==> src/rtl/priority_code_decoder_if.sv <==
// Handshake and decoded-output bundle for the priority code decoder.
// The producer pushes encoded codes; the decoder returns one-hot request lines.
interface priority_code_decoder_if;
    logic [1:0] in_y;
    logic       in_v;
    logic       in_valid;
    logic       in_ready;
    logic [3:0] out_x;
    logic       out_valid;
    logic       out_null;
    logic       busy;

    modport master (
        output in_y, in_v, in_valid,
        input  in_ready, out_x, out_valid, out_null, busy
    );

    modport slave (
        input  in_y, in_v, in_valid,
        output in_ready, out_x, out_valid, out_null, busy
    );
endinterface

==> src/rtl/priority_code_decoder.sv <==
// Re-expands buffered {v,y} priority codes into one-hot request lines,
// each held for HOLD_CYCLES cycles and followed by GAP_CYCLES idle cycles.
module priority_code_decoder #(
    parameter int unsigned HOLD_CYCLES = 4,
    parameter int unsigned GAP_CYCLES  = 1,
    parameter int unsigned FIFO_DEPTH  = 2
) (
    input  logic                    clk,
    input  logic                    rst,
    priority_code_decoder_if.slave  bus
);

    localparam int unsigned AW = $clog2(FIFO_DEPTH);
    localparam int unsigned PW = AW + 1;
    localparam int unsigned CW = 8;
    localparam logic [CW-1:0] HOLD_LOAD = CW'(HOLD_CYCLES - 1);
    localparam logic [CW-1:0] GAP_LOAD  = (GAP_CYCLES > 0) ? CW'(GAP_CYCLES - 1) : '0;
    localparam bit GAP_EN = (GAP_CYCLES != 0);

    typedef enum logic [1:0] {
        IDLE = 2'd0,
        HOLD = 2'd1,
        GAP  = 2'd2
    } state_t;

    state_t        state;
    logic [CW-1:0] cnt;
    logic [2:0]    mem [FIFO_DEPTH];
    logic [PW-1:0] wptr;
    logic [PW-1:0] rptr;
    logic          empty;
    logic          full;
    logic          push;
    logic          pop;
    logic [2:0]    head;

    function automatic logic [3:0] decode(input logic [2:0] entry);
        return entry[2] ? 4'(4'b0001 << entry[1:0]) : 4'b0000;
    endfunction

    // MSB of the pointers separates the wrapped-full case from empty
    assign empty        = (wptr == rptr);
    assign full         = (wptr[AW] != rptr[AW]) && (wptr[AW-1:0] == rptr[AW-1:0]);
    assign push         = bus.in_valid && !full;
    assign head         = mem[rptr[AW-1:0]];
    assign bus.in_ready = !full;
    assign bus.busy     = (state != IDLE) || !empty;

    // Pop whenever the FSM is ready for the next code and one is buffered
    always_comb begin
        pop = 1'b0;
        if (!empty) begin
            case (state)
                IDLE:    pop = 1'b1;
                HOLD:    pop = (cnt == '0) && !GAP_EN;
                GAP:     pop = (cnt == '0);
                default: pop = 1'b0;
            endcase
        end
    end

    always_ff @(posedge clk) begin
        if (push) begin
            mem[wptr[AW-1:0]] <= {bus.in_v, bus.in_y};
        end
    end

    always_ff @(posedge clk or posedge rst) begin
        if (rst) begin
            wptr <= '0;
            rptr <= '0;
        end else begin
            if (push) wptr <= wptr + PW'(1);
            if (pop)  rptr <= rptr + PW'(1);
        end
    end

    // Hold/gap sequencer; a pop reloads HOLD directly from any state
    always_ff @(posedge clk or posedge rst) begin
        if (rst) begin
            state         <= IDLE;
            cnt           <= '0;
            bus.out_x     <= 4'b0000;
            bus.out_valid <= 1'b0;
            bus.out_null  <= 1'b0;
        end else begin
            bus.out_null <= 1'b0;
            if (pop) begin
                bus.out_x     <= decode(head);
                bus.out_valid <= 1'b1;
                bus.out_null  <= !head[2];
                cnt           <= HOLD_LOAD;
                state         <= HOLD;
            end else begin
                case (state)
                    IDLE: begin
                        bus.out_x     <= 4'b0000;
                        bus.out_valid <= 1'b0;
                    end
                    HOLD: begin
                        if (cnt != '0) begin
                            cnt <= cnt - CW'(1);
                        end else begin
                            bus.out_x     <= 4'b0000;
                            bus.out_valid <= 1'b0;
                            cnt           <= GAP_LOAD;
                            state         <= GAP_EN ? GAP : IDLE;
                        end
                    end
                    GAP: begin
                        if (cnt != '0) begin
                            cnt <= cnt - CW'(1);
                        end else begin
                            state <= IDLE;
                        end
                    end
                    default: begin
                        bus.out_x     <= 4'b0000;
                        bus.out_valid <= 1'b0;
                        state         <= IDLE;
                    end
                endcase
            end
        end
    end

endmodule

==> src/flat_wrapper.sv <==
// flat-port wrapper written by rule: the top's interface ports become plain ports
module priority_code_decoder_flat 
#(
    parameter int unsigned HOLD_CYCLES = 4,
    parameter int unsigned GAP_CYCLES  = 1,
    parameter int unsigned FIFO_DEPTH  = 2
)
  (clk, rst, bus_in_y, bus_in_v, bus_in_valid, bus_in_ready, bus_out_x, bus_out_valid, bus_out_null, bus_busy);
  priority_code_decoder_if bus_i ();
  input  logic clk;
  input  logic rst;
  input wire logic [$bits(bus_i.in_y)-1:0] bus_in_y;
  input wire logic [$bits(bus_i.in_v)-1:0] bus_in_v;
  input wire logic [$bits(bus_i.in_valid)-1:0] bus_in_valid;
  output wire logic [$bits(bus_i.in_ready)-1:0] bus_in_ready;
  output wire logic [$bits(bus_i.out_x)-1:0] bus_out_x;
  output wire logic [$bits(bus_i.out_valid)-1:0] bus_out_valid;
  output wire logic [$bits(bus_i.out_null)-1:0] bus_out_null;
  output wire logic [$bits(bus_i.busy)-1:0] bus_busy;
  assign bus_i.in_y = bus_in_y;
  assign bus_i.in_v = bus_in_v;
  assign bus_i.in_valid = bus_in_valid;
  assign bus_in_ready = bus_i.in_ready;
  assign bus_out_x = bus_i.out_x;
  assign bus_out_valid = bus_i.out_valid;
  assign bus_out_null = bus_i.out_null;
  assign bus_busy = bus_i.busy;
  priority_code_decoder #(.HOLD_CYCLES(HOLD_CYCLES), .GAP_CYCLES(GAP_CYCLES), .FIFO_DEPTH(FIFO_DEPTH)) u_core (.clk(clk), .rst(rst), .bus(bus_i));
endmodule
==> config.mk <==
export PLATFORM = asap7
export DESIGN_NAME = priority_code_decoder_flat
export DESIGN_NICKNAME = d
export VERILOG_FILES = /design/src/rtl/priority_code_decoder_if.sv /design/src/rtl/priority_code_decoder.sv /design/src/flat_wrapper.sv
export SDC_FILE = /design/constraint.sdc
export NUM_CORES = 1
export LEC_CHECK = 0
export BUFFER_PORTS_ARGS = -buffer_cell BUFx4_ASAP7_75t_R
export CAP_MARGIN = 20
export CORE_ASPECT_RATIO = 0.9
export CORE_UTILIZATION = 35
export CORNER = BC
export DETAILED_ROUTE_END_ITERATION = 12
export HOLD_SLACK_MARGIN = 8.0
export SYNTH_ARGS = -nofsm -noshare
export SYNTH_HDL_FRONTEND = slang
export SYNTH_SLANG_ARGS = --single-unit
==> constraint.sdc <==
# times in ps, capacitances in fF
create_clock -name clk -period 318 [get_ports clk]
set_input_delay 63.6 -clock clk [delete_from_list [all_inputs] [get_ports clk]]
set_output_delay 63.6 -clock clk [all_outputs]
set_load 0.5 [all_outputs]
Word level (Yosys, flattened, before mapping):

Memories as Yosys holds them, arrays and structs flattened.
Index checks and enable logic that the tools add are counted.

* register bits after elaboration: 20
* memories kept: 1
* ROM bits: 0
* memory bits (writable): 6
* bits in latches: 0
* logic and storage cells: 56

Memories
* u_core.mem: depth 2, bits a word 3, read ports 1, clocked after memory_dff 0, write ports 1, line priority_code_decoder.sv:28 `logic [2:0] mem [FIFO_DEPTH];`

* $add $sub $neg: 3
* multiplexer cells: 20
* divide/modulo/power cells: 0
* $mul: 0
* shift operators: 1
* order comparisons: 0
* bitwise gates (word level): 0
* equal/unequal tests: 10
* reduce and logical (&&, ||, !) cells: 14

Operators with widths (count)
* 8-bit two-way mux: 3
* 8-bit one-hot mux with 2 select lines: 1
* 4-bit two-way mux: 3
* 8-bit logical NOT: 1
* 4-bit one-hot mux with 2 select lines: 1
* 8-bit nonzero test: 1
* 8-bit by 1-bit subtractor with 8-bit output (second input constant): 1
* 1-bit two-way mux: 6
* 2-bit two-way mux: 3
* 3-bit by 2-bit != test with 1-bit output (second input constant): 2
* 2-bit one-hot mux with 3 select lines: 1
* 2-bit by 1-bit adder with 2-bit output (second input constant): 2
* 2-bit by 1-bit != test with 1-bit output (second input constant): 2
* 1-bit one-hot mux with 2 select lines: 2
* 2-bit AND reduction: 2
* 1-bit by 2-bit left shift with 4-bit output (first input constant): 1
* 1-bit logical NOT: 3
* 3-bit by 1-bit != test with 1-bit output (second input constant): 1
* 3-bit AND reduction: 1
* 3-bit nonzero test: 1
* 2-bit by 1-bit equality test with 1-bit output (second input constant): 1
* 2-bit equality test: 1
* 2-bit equality test (second input constant): 1
* 1-bit logical AND: 2
* 5 further kinds: 5

Longest topological paths before layout:

Gate-level depths: netlist of the first run.

* word-level depth: 6
* mapped depth: 6
* mapped depth without buffers: 4

Least setup slack after synthesis of the first run:

No wires, ideal clock.

* path type: register to output
* start: register u_core.state[0]
* end: output port bus_busy
* setup slack: 126.0 ps
* stages on the path, launching flop included: 5
* buffers on the path: 1
* arrival time: 128.4 ps
* path through: DFFASRHQNx1 -> INVx1 -> AOI21x1 -> BUFx6f -> OR3x1

* word-level cells in the longest chain between the ends: 2

RTL lines
* start: declaration: line priority_code_decoder.sv:26 `state_t state;`
* start signal: assignment: line priority_code_decoder.sv:107 `state <= GAP_EN ? GAP : IDLE;`
* 2-bit nonzero test: line priority_code_decoder.sv:47 `assign bus.busy = (state != IDLE) || !empty;`
* 1-bit logical OR: line priority_code_decoder.sv:47
* end: declaration: line flat_wrapper.sv:19 `output wire logic [$bits(bus_i.busy)-1:0] bus_busy;`

No other way between the ends.

Worst setup path in the final report of the first run:

* start: register u_core.rptr[0]
* end: output port bus_busy

* word-level cells in the longest chain between the ends: 3

RTL lines
* start: declaration: line priority_code_decoder.sv:30 `logic [PW-1:0] rptr;`
* start signal: assignment: line priority_code_decoder.sv:74 `if (pop) rptr <= rptr + PW'(1);`
* 2-bit equality test: line priority_code_decoder.sv:42 `assign empty = (wptr == rptr);`
* 1-bit logical NOT: line priority_code_decoder.sv:47
* 1-bit logical OR: line priority_code_decoder.sv:47

No other way between the ends.

==> results of run 1 <==
[Yosys cell counts]
cell type and count:
BUFx2 3, OA21x2 3, DFFASRHQNx1 20, XOR2x2 2, AND2x2 7, NOR2x1 17, AND2x4 2, OA211x2 3
AOI221x1 1, DFFHQNx1 6, AOI211x1 1, AO21x2 1, INVx1 13, XNOR2x1 1, AND4x1 3, AND4x2 1
BUFx6f 3, AO32x1 2, OA22x2 1, OR4x1 1, AND5x1 1, AOI21x1 7, OR2x2 1, AND3x1 3
AO221x2 4, OR3x1 4, AO21x1 10, OAI21x1 7, TIEHIx1 1, NAND2x1 9, XNOR2x2 7, AO211x2 1
[registers in the layout, summed over array words and instances, names as in the netlist]
register,flops
u_core.mem,6
u_core.bus.out_null,1
u_core.wptr,2
u_core.bus.out_x,4
u_core.rptr,2
u_core.cnt,8
u_core.bus.out_valid,1
u_core.state,2
[cell type report]
cell class,count,share of cell area
Tie cell,20,0.0350
Clock inverter,1,0.00292
Multi-Input combinational cell,100,0.441
Timing Repair Buffer,13,0.0531
Clock buffer,3,0.00875
Sequential cell,26,0.373
Inverter,13,0.0227
Tap cell,54,0.0630
[per-layer routing]
| layer | vias up | share of wire |
|---|---|---|
| M7 | - | 0 |
| M6 | 0 | 0 |
| M5 | 0 | 0.030 |
| M4 | 10 | 0.048 |
| M3 | 48 | 0.47 |
| M2 | 780 | 0.45 |
| M1 | 537 | - |
[path summary, 6_finish.rpt]
| check | from | endpoint | slack, ps | cells after the start |
|---|---|---|---|---|
| setup reg to reg | u_core.cnt[0] | u_core.bus.out_x[0] | 117 | 4 |
| max in group asynchronous | rst | u_core.cnt[1] | 239 | 2 |
| min in group asynchronous | rst | u_core.bus.out_valid | 55 | 2 |
| setup / recovery | u_core.rptr[0] | bus_busy | 45 | 4 |
| hold reg to reg | u_core.cnt[7] | u_core.cnt[7] | 39 | 1 |
| hold / removal | u_core.cnt[7] | u_core.cnt[7] | 39 | 1 |
[cells by family (layout without fill, tap and decap cells)]
| logic type | count (synthesis) | in the layout |
|---|---|---|
| simple gates | 49 | 49 |
| buf+inv | 19 | 30 |
| other cells | 1 | 20 |
| flops | 26 | 26 |
| compound gates | 41 | 41 |
| xor+xnor | 10 | 10 |
[worst max-delay path: cells and delay by family, from the launching register on]
kind | cells | cell delay, ps
AND/OR/NAND/NOR | 1 | 26
buffers and inverters | 1 | 18
flip-flops | 1 | 71
AO/OA/AOI/OAI | 1 | 30
XOR/XNOR | 1 | 25
[placed cells by master (no fill, tap or decap), types with 7 or more instances in the layout]
master       synthesis  routed
DFFASRHQNx1         20      20
TIEHIx1              1      20
NOR2x1              17      17
INVx1               13      13
BUFx4                0      13
AO21x1              10      10
NAND2x1              9       9
AND2x2               7       7
AOI21x1              7       7
XNOR2x2              7       7
OAI21x1              7       7
[per-stage QoR]
stage	worst slack, ps	total power [mW]	instances	hold slack, ps	util
2_1_floorplan	126	0.659	165	37.5	-
3_3_place_gp	94.1	0.706	226	39.7	0.413
3_5_place_dp	91.6	0.712	226	40.5	0.413
4_1_cts	43.9	0.766	230	39.7	0.418
5_1_grt	34.8	0.793	230	37.5	0.418
6_report	44.9	0.762	230	39.4	0.418
[power groups by stage]
stage               clock (mW)  sequential, mW  combinational (mW)
floorplan                    0           0.255               0.404
global placement             0           0.271               0.436
detailed placement           0           0.272               0.439
CTS                     0.0561           0.268               0.441
global route            0.0597           0.273               0.460
finish                  0.0549           0.268               0.438
==> results.yml, run 1 <==
timing:
  slew_violations: 0
  period_minus_slack_ps: 273
  finalSetupTns_ps: 0
  fin_crit_sh: 0.859
  hold_viol_final: 0
  slew_headroom: 0.601
  tightest_slew_ps: 128
  max_clock_freq_mhz: 3660
  rsz0062_at_grt: "no"
  setup_viol: 0
  finalClockSkew_ps: 3.86
route:
  wire_per_inst_um: 1.62
  vias: 1375
  drc: 0
  drtAntennaViolNets: 0
  wl_m2_um: 167
  wl_m3_um: 175
  finalWirelength_um: 372
  vias_per_cell: 5.98
  wl_m4_um: 18
  first_pass_iters: 3
  drtIter0Drc: 55
synthesis:
  yosysTopAreaCell: "DFFASRHQNx1"
  seq_area_frac_synth: 0.431
  synth_comb_area_leader: "compound AO/OA/AOI/OAI gates"
  synth_cell_types: 32
  synth-xor-area-share: 0.0748
  synth_simple_gate_area_frac: 0.209
  synth_fa_ha_area_frac: 0
  syn_area_um2: 21.6
  synth_compound_area_frac: 0.226
  synth_warnings: 1
  yosys-top-cells-area: "DFFASRHQNx1 (35%), DFFHQNx1 (8.1%), NOR2x1 (6.9%)"
  avgSynthCellArea_um2: 0.148
  post-synth-top-area-fraction: 0.350
  postSynthCellCount: 146
  ys_ff_latch: 26
global_route:
  top_usage_layer: "M2"
  grt_use_total: 0.0490
  grt_pass1_vias: 1327
  overflow: 0
  grt_pass1_wl_um: 612
  m4_usage: 0.0134
  grt_use_m3: 0.0915
  grtUsagem2: 0.116
  grt_max_degree: 21
die:
  fp.dieW_um: 10.3
  initial_core_util: 0.362
  row_count: 27
  core_um2: 59.8
  pin_count: 14
  die_h_um: 9.46
  fp.dieArea_um2: 97.3
cells_and_area:
  diodes: 0
  fillers: 308
  area_delta_synth_final_pct: 15.6
  multi_input_area_um2: 11.0
  nets: 183
  drive_gt1_frac: 0.284
  stdcell_area_um2: 25.0
  seqCellArea_um2: 9.33
clock_network:
  clk_pin_slew_ps: 34
  clock_path_buffers: 2
  postCtsResizedCells: 0
  clkLatencyLatePin_ps: 39
  hold_buffers: 0
  root_buffer: "BUFx2"
  cts_setup_buffers: 0
  cts_num_sinks: 26
  htreeDepth: 1
  numCtsBuffers: 3
  tritoncts: "built"
worst_setup_path:
  critPathMaxFanout: 11
  crit_chain: "XNOR2x1 -> AOI21x1 -> OR3x1 -> BUFx4"
  slowest_stage: "DFFASRHQNx1"
  worst-endpoint-required_ps: 254
  critPathLaunchType: "flop"
  crit_arrival_ps: 210
  slowest_delay_ps: 71
  end_kind: "output pin"
  critPathKind: "flop to output pin"
pwr:
  comb_power_share: 0.575
  power.share.sequential: 0.352
  p_int_mw: 0.450
  p_leak_nw: 12.4
  vdd_drop_max_mv: 4.46
  power_switching_mw: 0.311
  p_clk_frac: 0.072
  switching_share: 0.409
  p_per_area_nw_per_um2: 30500
placed_design:
  io_buffers: 13
  gp_congestion: 0.542
  dp_hpwl_um: 284
  placed_area_um2: 24.7
job:
  max_cap_violations: 0
hold_path:
  hp-class: "flop to flop"
outcome:
  outcome: "finished, final reports clean"
Note: power is estimated with default switching activity, not from simulation.
==> run 2: changes to the inputs <==
Settings changed: CORE_ASPECT_RATIO 0.9 to 0.7.
==> run 2 against run 1 <==
Compared with the run above: final cell count shrank 2.6%; wire length shrank 2.7%; sequential share of layout area up 0.11 points; worst hold slack gained 0.18 ps; combinational power is essentially flat; die area is 0.48% higher; clock power grew 18%; count of clock-buffer cells in the layout up 1; cell area down 0.29%; largest power group unchanged.
==> results.yml, run 2 (synthesis results as in run 1) <==
worst_setup_path:
  critPathKind: "flop to output pin"
  reg2regPathDepth: 4
  end_kind: "output pin"
  critPathMaxFanout: 11
  reg2reg_from: "u_core.rptr[0]"
  critPathLaunchType: "flop"
  crit_arrival_ps: 209
  worst-endpoint-required_ps: 254
  startpoint: "u_core.rptr[0]"
route:
  drtIter0Drc: 20
  wire_per_inst_um: 1.62
  first_pass_iters: 3
  vias: 1372
  vias_per_cell: 6.13
  finalWirelength_um: 362
  drc: 0
  drtAntennaViolNets: 0
cells_and_area:
  layout_common_cells: "DFFASRHQNx1 (20), TIEHIx1 (20), NOR2x1 (17), INVx1 (13), BUFx4 (13)"
  area_delta_synth_final_pct: 15.2
  nets: 183
  largest_register_ffs: 8
  stdcell_area_um2: 24.9
  top_register: "u_core.cnt"
  diodes: 0
  drive_gt1_frac: 0.284
timing:
  slew_violations: 0
  tightest_slew_ps: 133
  finalSetupTns_ps: 0
  hold_viol_final: 0
  rsz0062_at_grt: "no"
  finalClockSkew_ps: 3.17
  setup_viol: 0
  fin_ws_ps: 45.5
  finalHoldWorstSlack_ps: 39.6
  period_minus_slack_ps: 272
  max_clock_freq_mhz: 3670
  slew_headroom: 0.586
  fin_crit_sh: 0.857
pwr:
  switching_share: 0.401
  p_int_mw: 0.462
  comb_power_share: 0.570
  p_per_area_nw_per_um2: 30900
  power_switching_mw: 0.309
  p_clk_frac: 0.084
  finalPower_mw: 0.772
  p_leak_nw: 12.5
  power.share.sequential: 0.346
  vdd_drop_max_mv: 6.25
placed_design:
  dp_hpwl_um: 279
  io_buffers: 13
  pre_cts_ws_ps: 90.4
  gp_congestion: 0.545
  placed_area_um2: 24.5
die:
  die_h_um: 8.58
  core_um2: 60.5
  fp.dieW_um: 11.4
  fp.dieArea_um2: 97.8
  pin_count: 14
  initial_core_util: 0.357
  row_count: 24
global_route:
  grt_max_degree: 21
  grt_use_total: 0.0479
  overflow: 0
  grt_pass1_vias: 1222
  grt_pass1_wl_um: 598
clock_network:
  htreeDepth: 1
  numCtsBuffers: 3
  hold_buffers: 0
  root_buffer: "BUFx2"
  cts_setup_buffers: 0
  clock_path_buffers: 2
  clkLatencyLatePin_ps: 37
  cts_num_sinks: 26
  clk_pin_slew_ps: 32
  postCtsResizedCells: 0
  tritoncts: "built"
job:
  max_cap_violations: 0
hold_path:
  hp-class: "flop to flop"
  min_path_cells: 1
  hold_start: "u_core.cnt[7]"
outcome:
  outcome: "finished, final reports clean"
[run 2: changes by cell type in the layout (fill, tap and decap cells not counted)]
| cell | delta |
|---|---|
| INVx3 | -1 |
| BUFx8 | +1 |
[run 2: power groups by stage]
stage	Sequential [mW]	Clock [mW]	Combinational (mW)
after floorplan	0.255	0	0.404
final	0.267	0.0647	0.440
after global routing	0.272	0.0691	0.460
after detailed placement	0.272	0	0.440
after CTS	0.267	0.0664	0.442
after global placement	0.270	0	0.437
[run 2: cell type report]
type                       instances  area, um2
clock buffer                       4      0.394
fill                             281       35.6
inverter                          13      0.569
multi-input combinational        100       11.0
sequential                        26       9.33
tap                               48       1.40
tie                               20      0.875
timing repair buffer              13       1.33
[run 2: path summary, 6_finish.rpt]
path	to	slack, ps
worst max-delay path	bus_busy	46
worst min-delay path	u_core.cnt[7]	40
worst max register to register	u_core.bus.out_x[2]	117
worst min register to register	u_core.cnt[7]	40
max in group asynchronous	u_core.cnt[1]	236
min in group asynchronous	u_core.bus.out_valid	56
[run 2: per-stage QoR]
step | instances | utilization
floorplan | 165 | -
global placement | 220 | 0.405
detailed placement | 220 | 0.405
CTS | 224 | 0.412
global route | 224 | 0.412
finish | 224 | 0.412
[run 2: per-layer routing]
layer	track usage	wire length, um	up-vias
M7	0	0	-
M6	0	0	0
M5	0.0136	10	0
M4	0.0178	31	6
M3	0.0817	158	61
M2	0.123	162	769
M1	-	-	536
[run 2: critical path: stages, from the launching register on]
cell         delay, ps
DFFASRHQNx1         70
XNOR2x1             25
AOI21x1             30
OR3x1               26
BUFx4               18
==> run 3: changes to the inputs <==
Settings changed: GPL_TIMING_DRIVEN from default to 0.
==> run 3 against run 2 <==
Compared with the run above: combinational power increased by 7.5%; non-clock buffer count increased by 6; worst hold slack improved by 0.44 ps; clock skew increased by 1.9 ps; wire length increased by 4.4%; maximum frequency decreased by 0.35%.
==> results.yml, run 3 (synthesis results as in run 1) <==
outcome:
  outcome: "finished, final reports clean"
timing:
  setup_viol: 0
  fin_ws_ps: 44.5
  fin_crit_sh: 0.860
  max_clock_freq_mhz: 3660
  finalSetupTns_ps: 0
  hold_viol_final: 0
  slew_violations: 0
  rsz0062_at_grt: "no"
  finalClockSkew_ps: 5.02
  period_minus_slack_ps: 273
  slew_headroom: 0.589
  tightest_slew_ps: 131
pwr:
  p_int_mw: 0.469
  switching_share: 0.402
  power.share.sequential: 0.328
  finalPower_mw: 0.785
  p_leak_nw: 13.0
  comb_power_share: 0.602
  p_per_area_nw_per_um2: 30800
  power_switching_mw: 0.316
  vdd_drop_max_mv: 5.40
  p_clk_frac: 0.070
worst_setup_path:
  slowest_stage: "DFFASRHQNx1"
  critPathLaunchType: "flop"
  slowest_delay_ps: 63
  crit_arrival_ps: 210
  critPathMaxFanout: 10
  worst-endpoint-required_ps: 254
  reg2reg_from: "u_core.cnt[0]"
  startpoint: "u_core.state[0]"
  critPathKind: "flop to output pin"
  crit_chain: "INVx1 -> AOI21x1 -> BUFx6f -> OR3x1 -> BUFx4"
  end_kind: "output pin"
placed_design:
  dp_hpwl_um: 296
  pre_cts_ws_ps: 92.7
  io_buffers: 13
  gp_congestion: 0.524
  placed_area_um2: 25.2
clock_network:
  tritoncts: "built"
  postCtsResizedCells: 0
  hold_buffers: 0
  root_buffer: "BUFx2"
  clkLatencyLatePin_ps: 39
  clk_pin_slew_ps: 36
  cts_setup_buffers: 0
  clock_path_buffers: 2
  numCtsBuffers: 3
  cts_num_sinks: 26
  htreeDepth: 1
route:
  vias_per_cell: 6.11
  finalWirelength_um: 378
  drtAntennaViolNets: 0
  drtIter0Drc: 11
  wire_per_inst_um: 1.64
  drc: 0
  first_pass_iters: 3
  vias: 1405
cells_and_area:
  layout_common_cells: "DFFASRHQNx1 (20), TIEHIx1 (20), NOR2x1 (17), INVx1 (13), BUFx4 (13)"
  largest_register_ffs: 8
  diodes: 0
  nets: 189
  fillers: 322
  top_register: "u_core.cnt"
  stdcell_area_um2: 25.5
  area_delta_synth_final_pct: 17.8
  drive_gt1_frac: 0.308
die:
  core_um2: 60.5
  fp.dieArea_um2: 97.8
  initial_core_util: 0.357
  pin_count: 14
  fp.dieW_um: 11.4
  die_h_um: 8.58
  row_count: 24
global_route:
  grt_use_total: 0.0505
  grt_max_degree: 21
  grt_pass1_wl_um: 635
  overflow: 0
  grt_pass1_vias: 1323
job:
  max_cap_violations: 0
hold_path:
  hold_start: "bus_in_v"
  hp-class: "input port to flop"
## run 3: changes by cell type in the layout (fill, tap and decap cells not counted), sizes merged
cell | before | now
BUF | 17 | 22
INV | 13 | 14
## run 3: layout make-up
cell class | instances | area (um2) | area share
Multi-Input combinational cell | 100 | 11.0 | 0.433
Sequential cell | 26 | 9.33 | 0.366
Tap cell | 48 | 1.40 | 0.0549
Timing Repair Buffer | 13 | 1.33 | 0.0521
Tie cell | 20 | 0.875 | 0.0343
Buffer | 6 | 0.656 | 0.0257
Inverter | 13 | 0.569 | 0.0223
Clock buffer | 3 | 0.219 | 0.00858
Clock inverter | 1 | 0.0729 | 0.00286
## run 3: routing by layer
layer / vias up / part of all wire / track usage / routed length [um]
M7: - / 0 / 0 / 0
M6: 0 / 0 / 0 / 0
M5: 0 / 0.021 / 0.0127 / 8
M4: 6 / 0.053 / 0.0149 / 20
M3: 60 / 0.46 / 0.0932 / 174
M2: 791 / 0.46 / 0.125 / 174
M1: 548 / - / - / -
## run 3: worst max-delay path: cells and delay by family (launching register included)
kind / cells / cell delay, ps
buffers and inverters: 3 / 69
flip-flops: 1 / 63
AND/OR/NAND/NOR: 1 / 21
AO/OA/AOI/OAI: 1 / 16
## run 3: power by group through the flow
stage | registers (mW) | clock network, mW | logic (mW)
floorplan | 0.255 | 0 | 0.404
global placement | 0.260 | 0 | 0.469
detailed placement | 0.262 | 0 | 0.474
CTS | 0.258 | 0.0559 | 0.476
global route | 0.262 | 0.0587 | 0.496
finish | 0.257 | 0.0549 | 0.473
## run 3: final timing paths
check / end / slack (ps) / depth (start not counted)
worst max-delay path: bus_busy / 45 / 5
worst min-delay path: u_core.mem[1][2] / 40 / 2
worst max register to register: u_core.bus.out_x[2] / 125 / 5
worst min register to register: u_core.cnt[7] / 41 / 1
max in group asynchronous: u_core.cnt[7] / 235 / 2
min in group asynchronous: u_core.bus.out_valid / 55 / 2
## run 3: per-stage QoR
stage               cells  hold WS (ps)   util
detailed placement    226          41.1  0.416
global placement      226          39.5  0.416
CTS                   230          40.1  0.421
global route          230          38.5  0.421
finish                230          40.0  0.421
floorplan             165          37.5      -
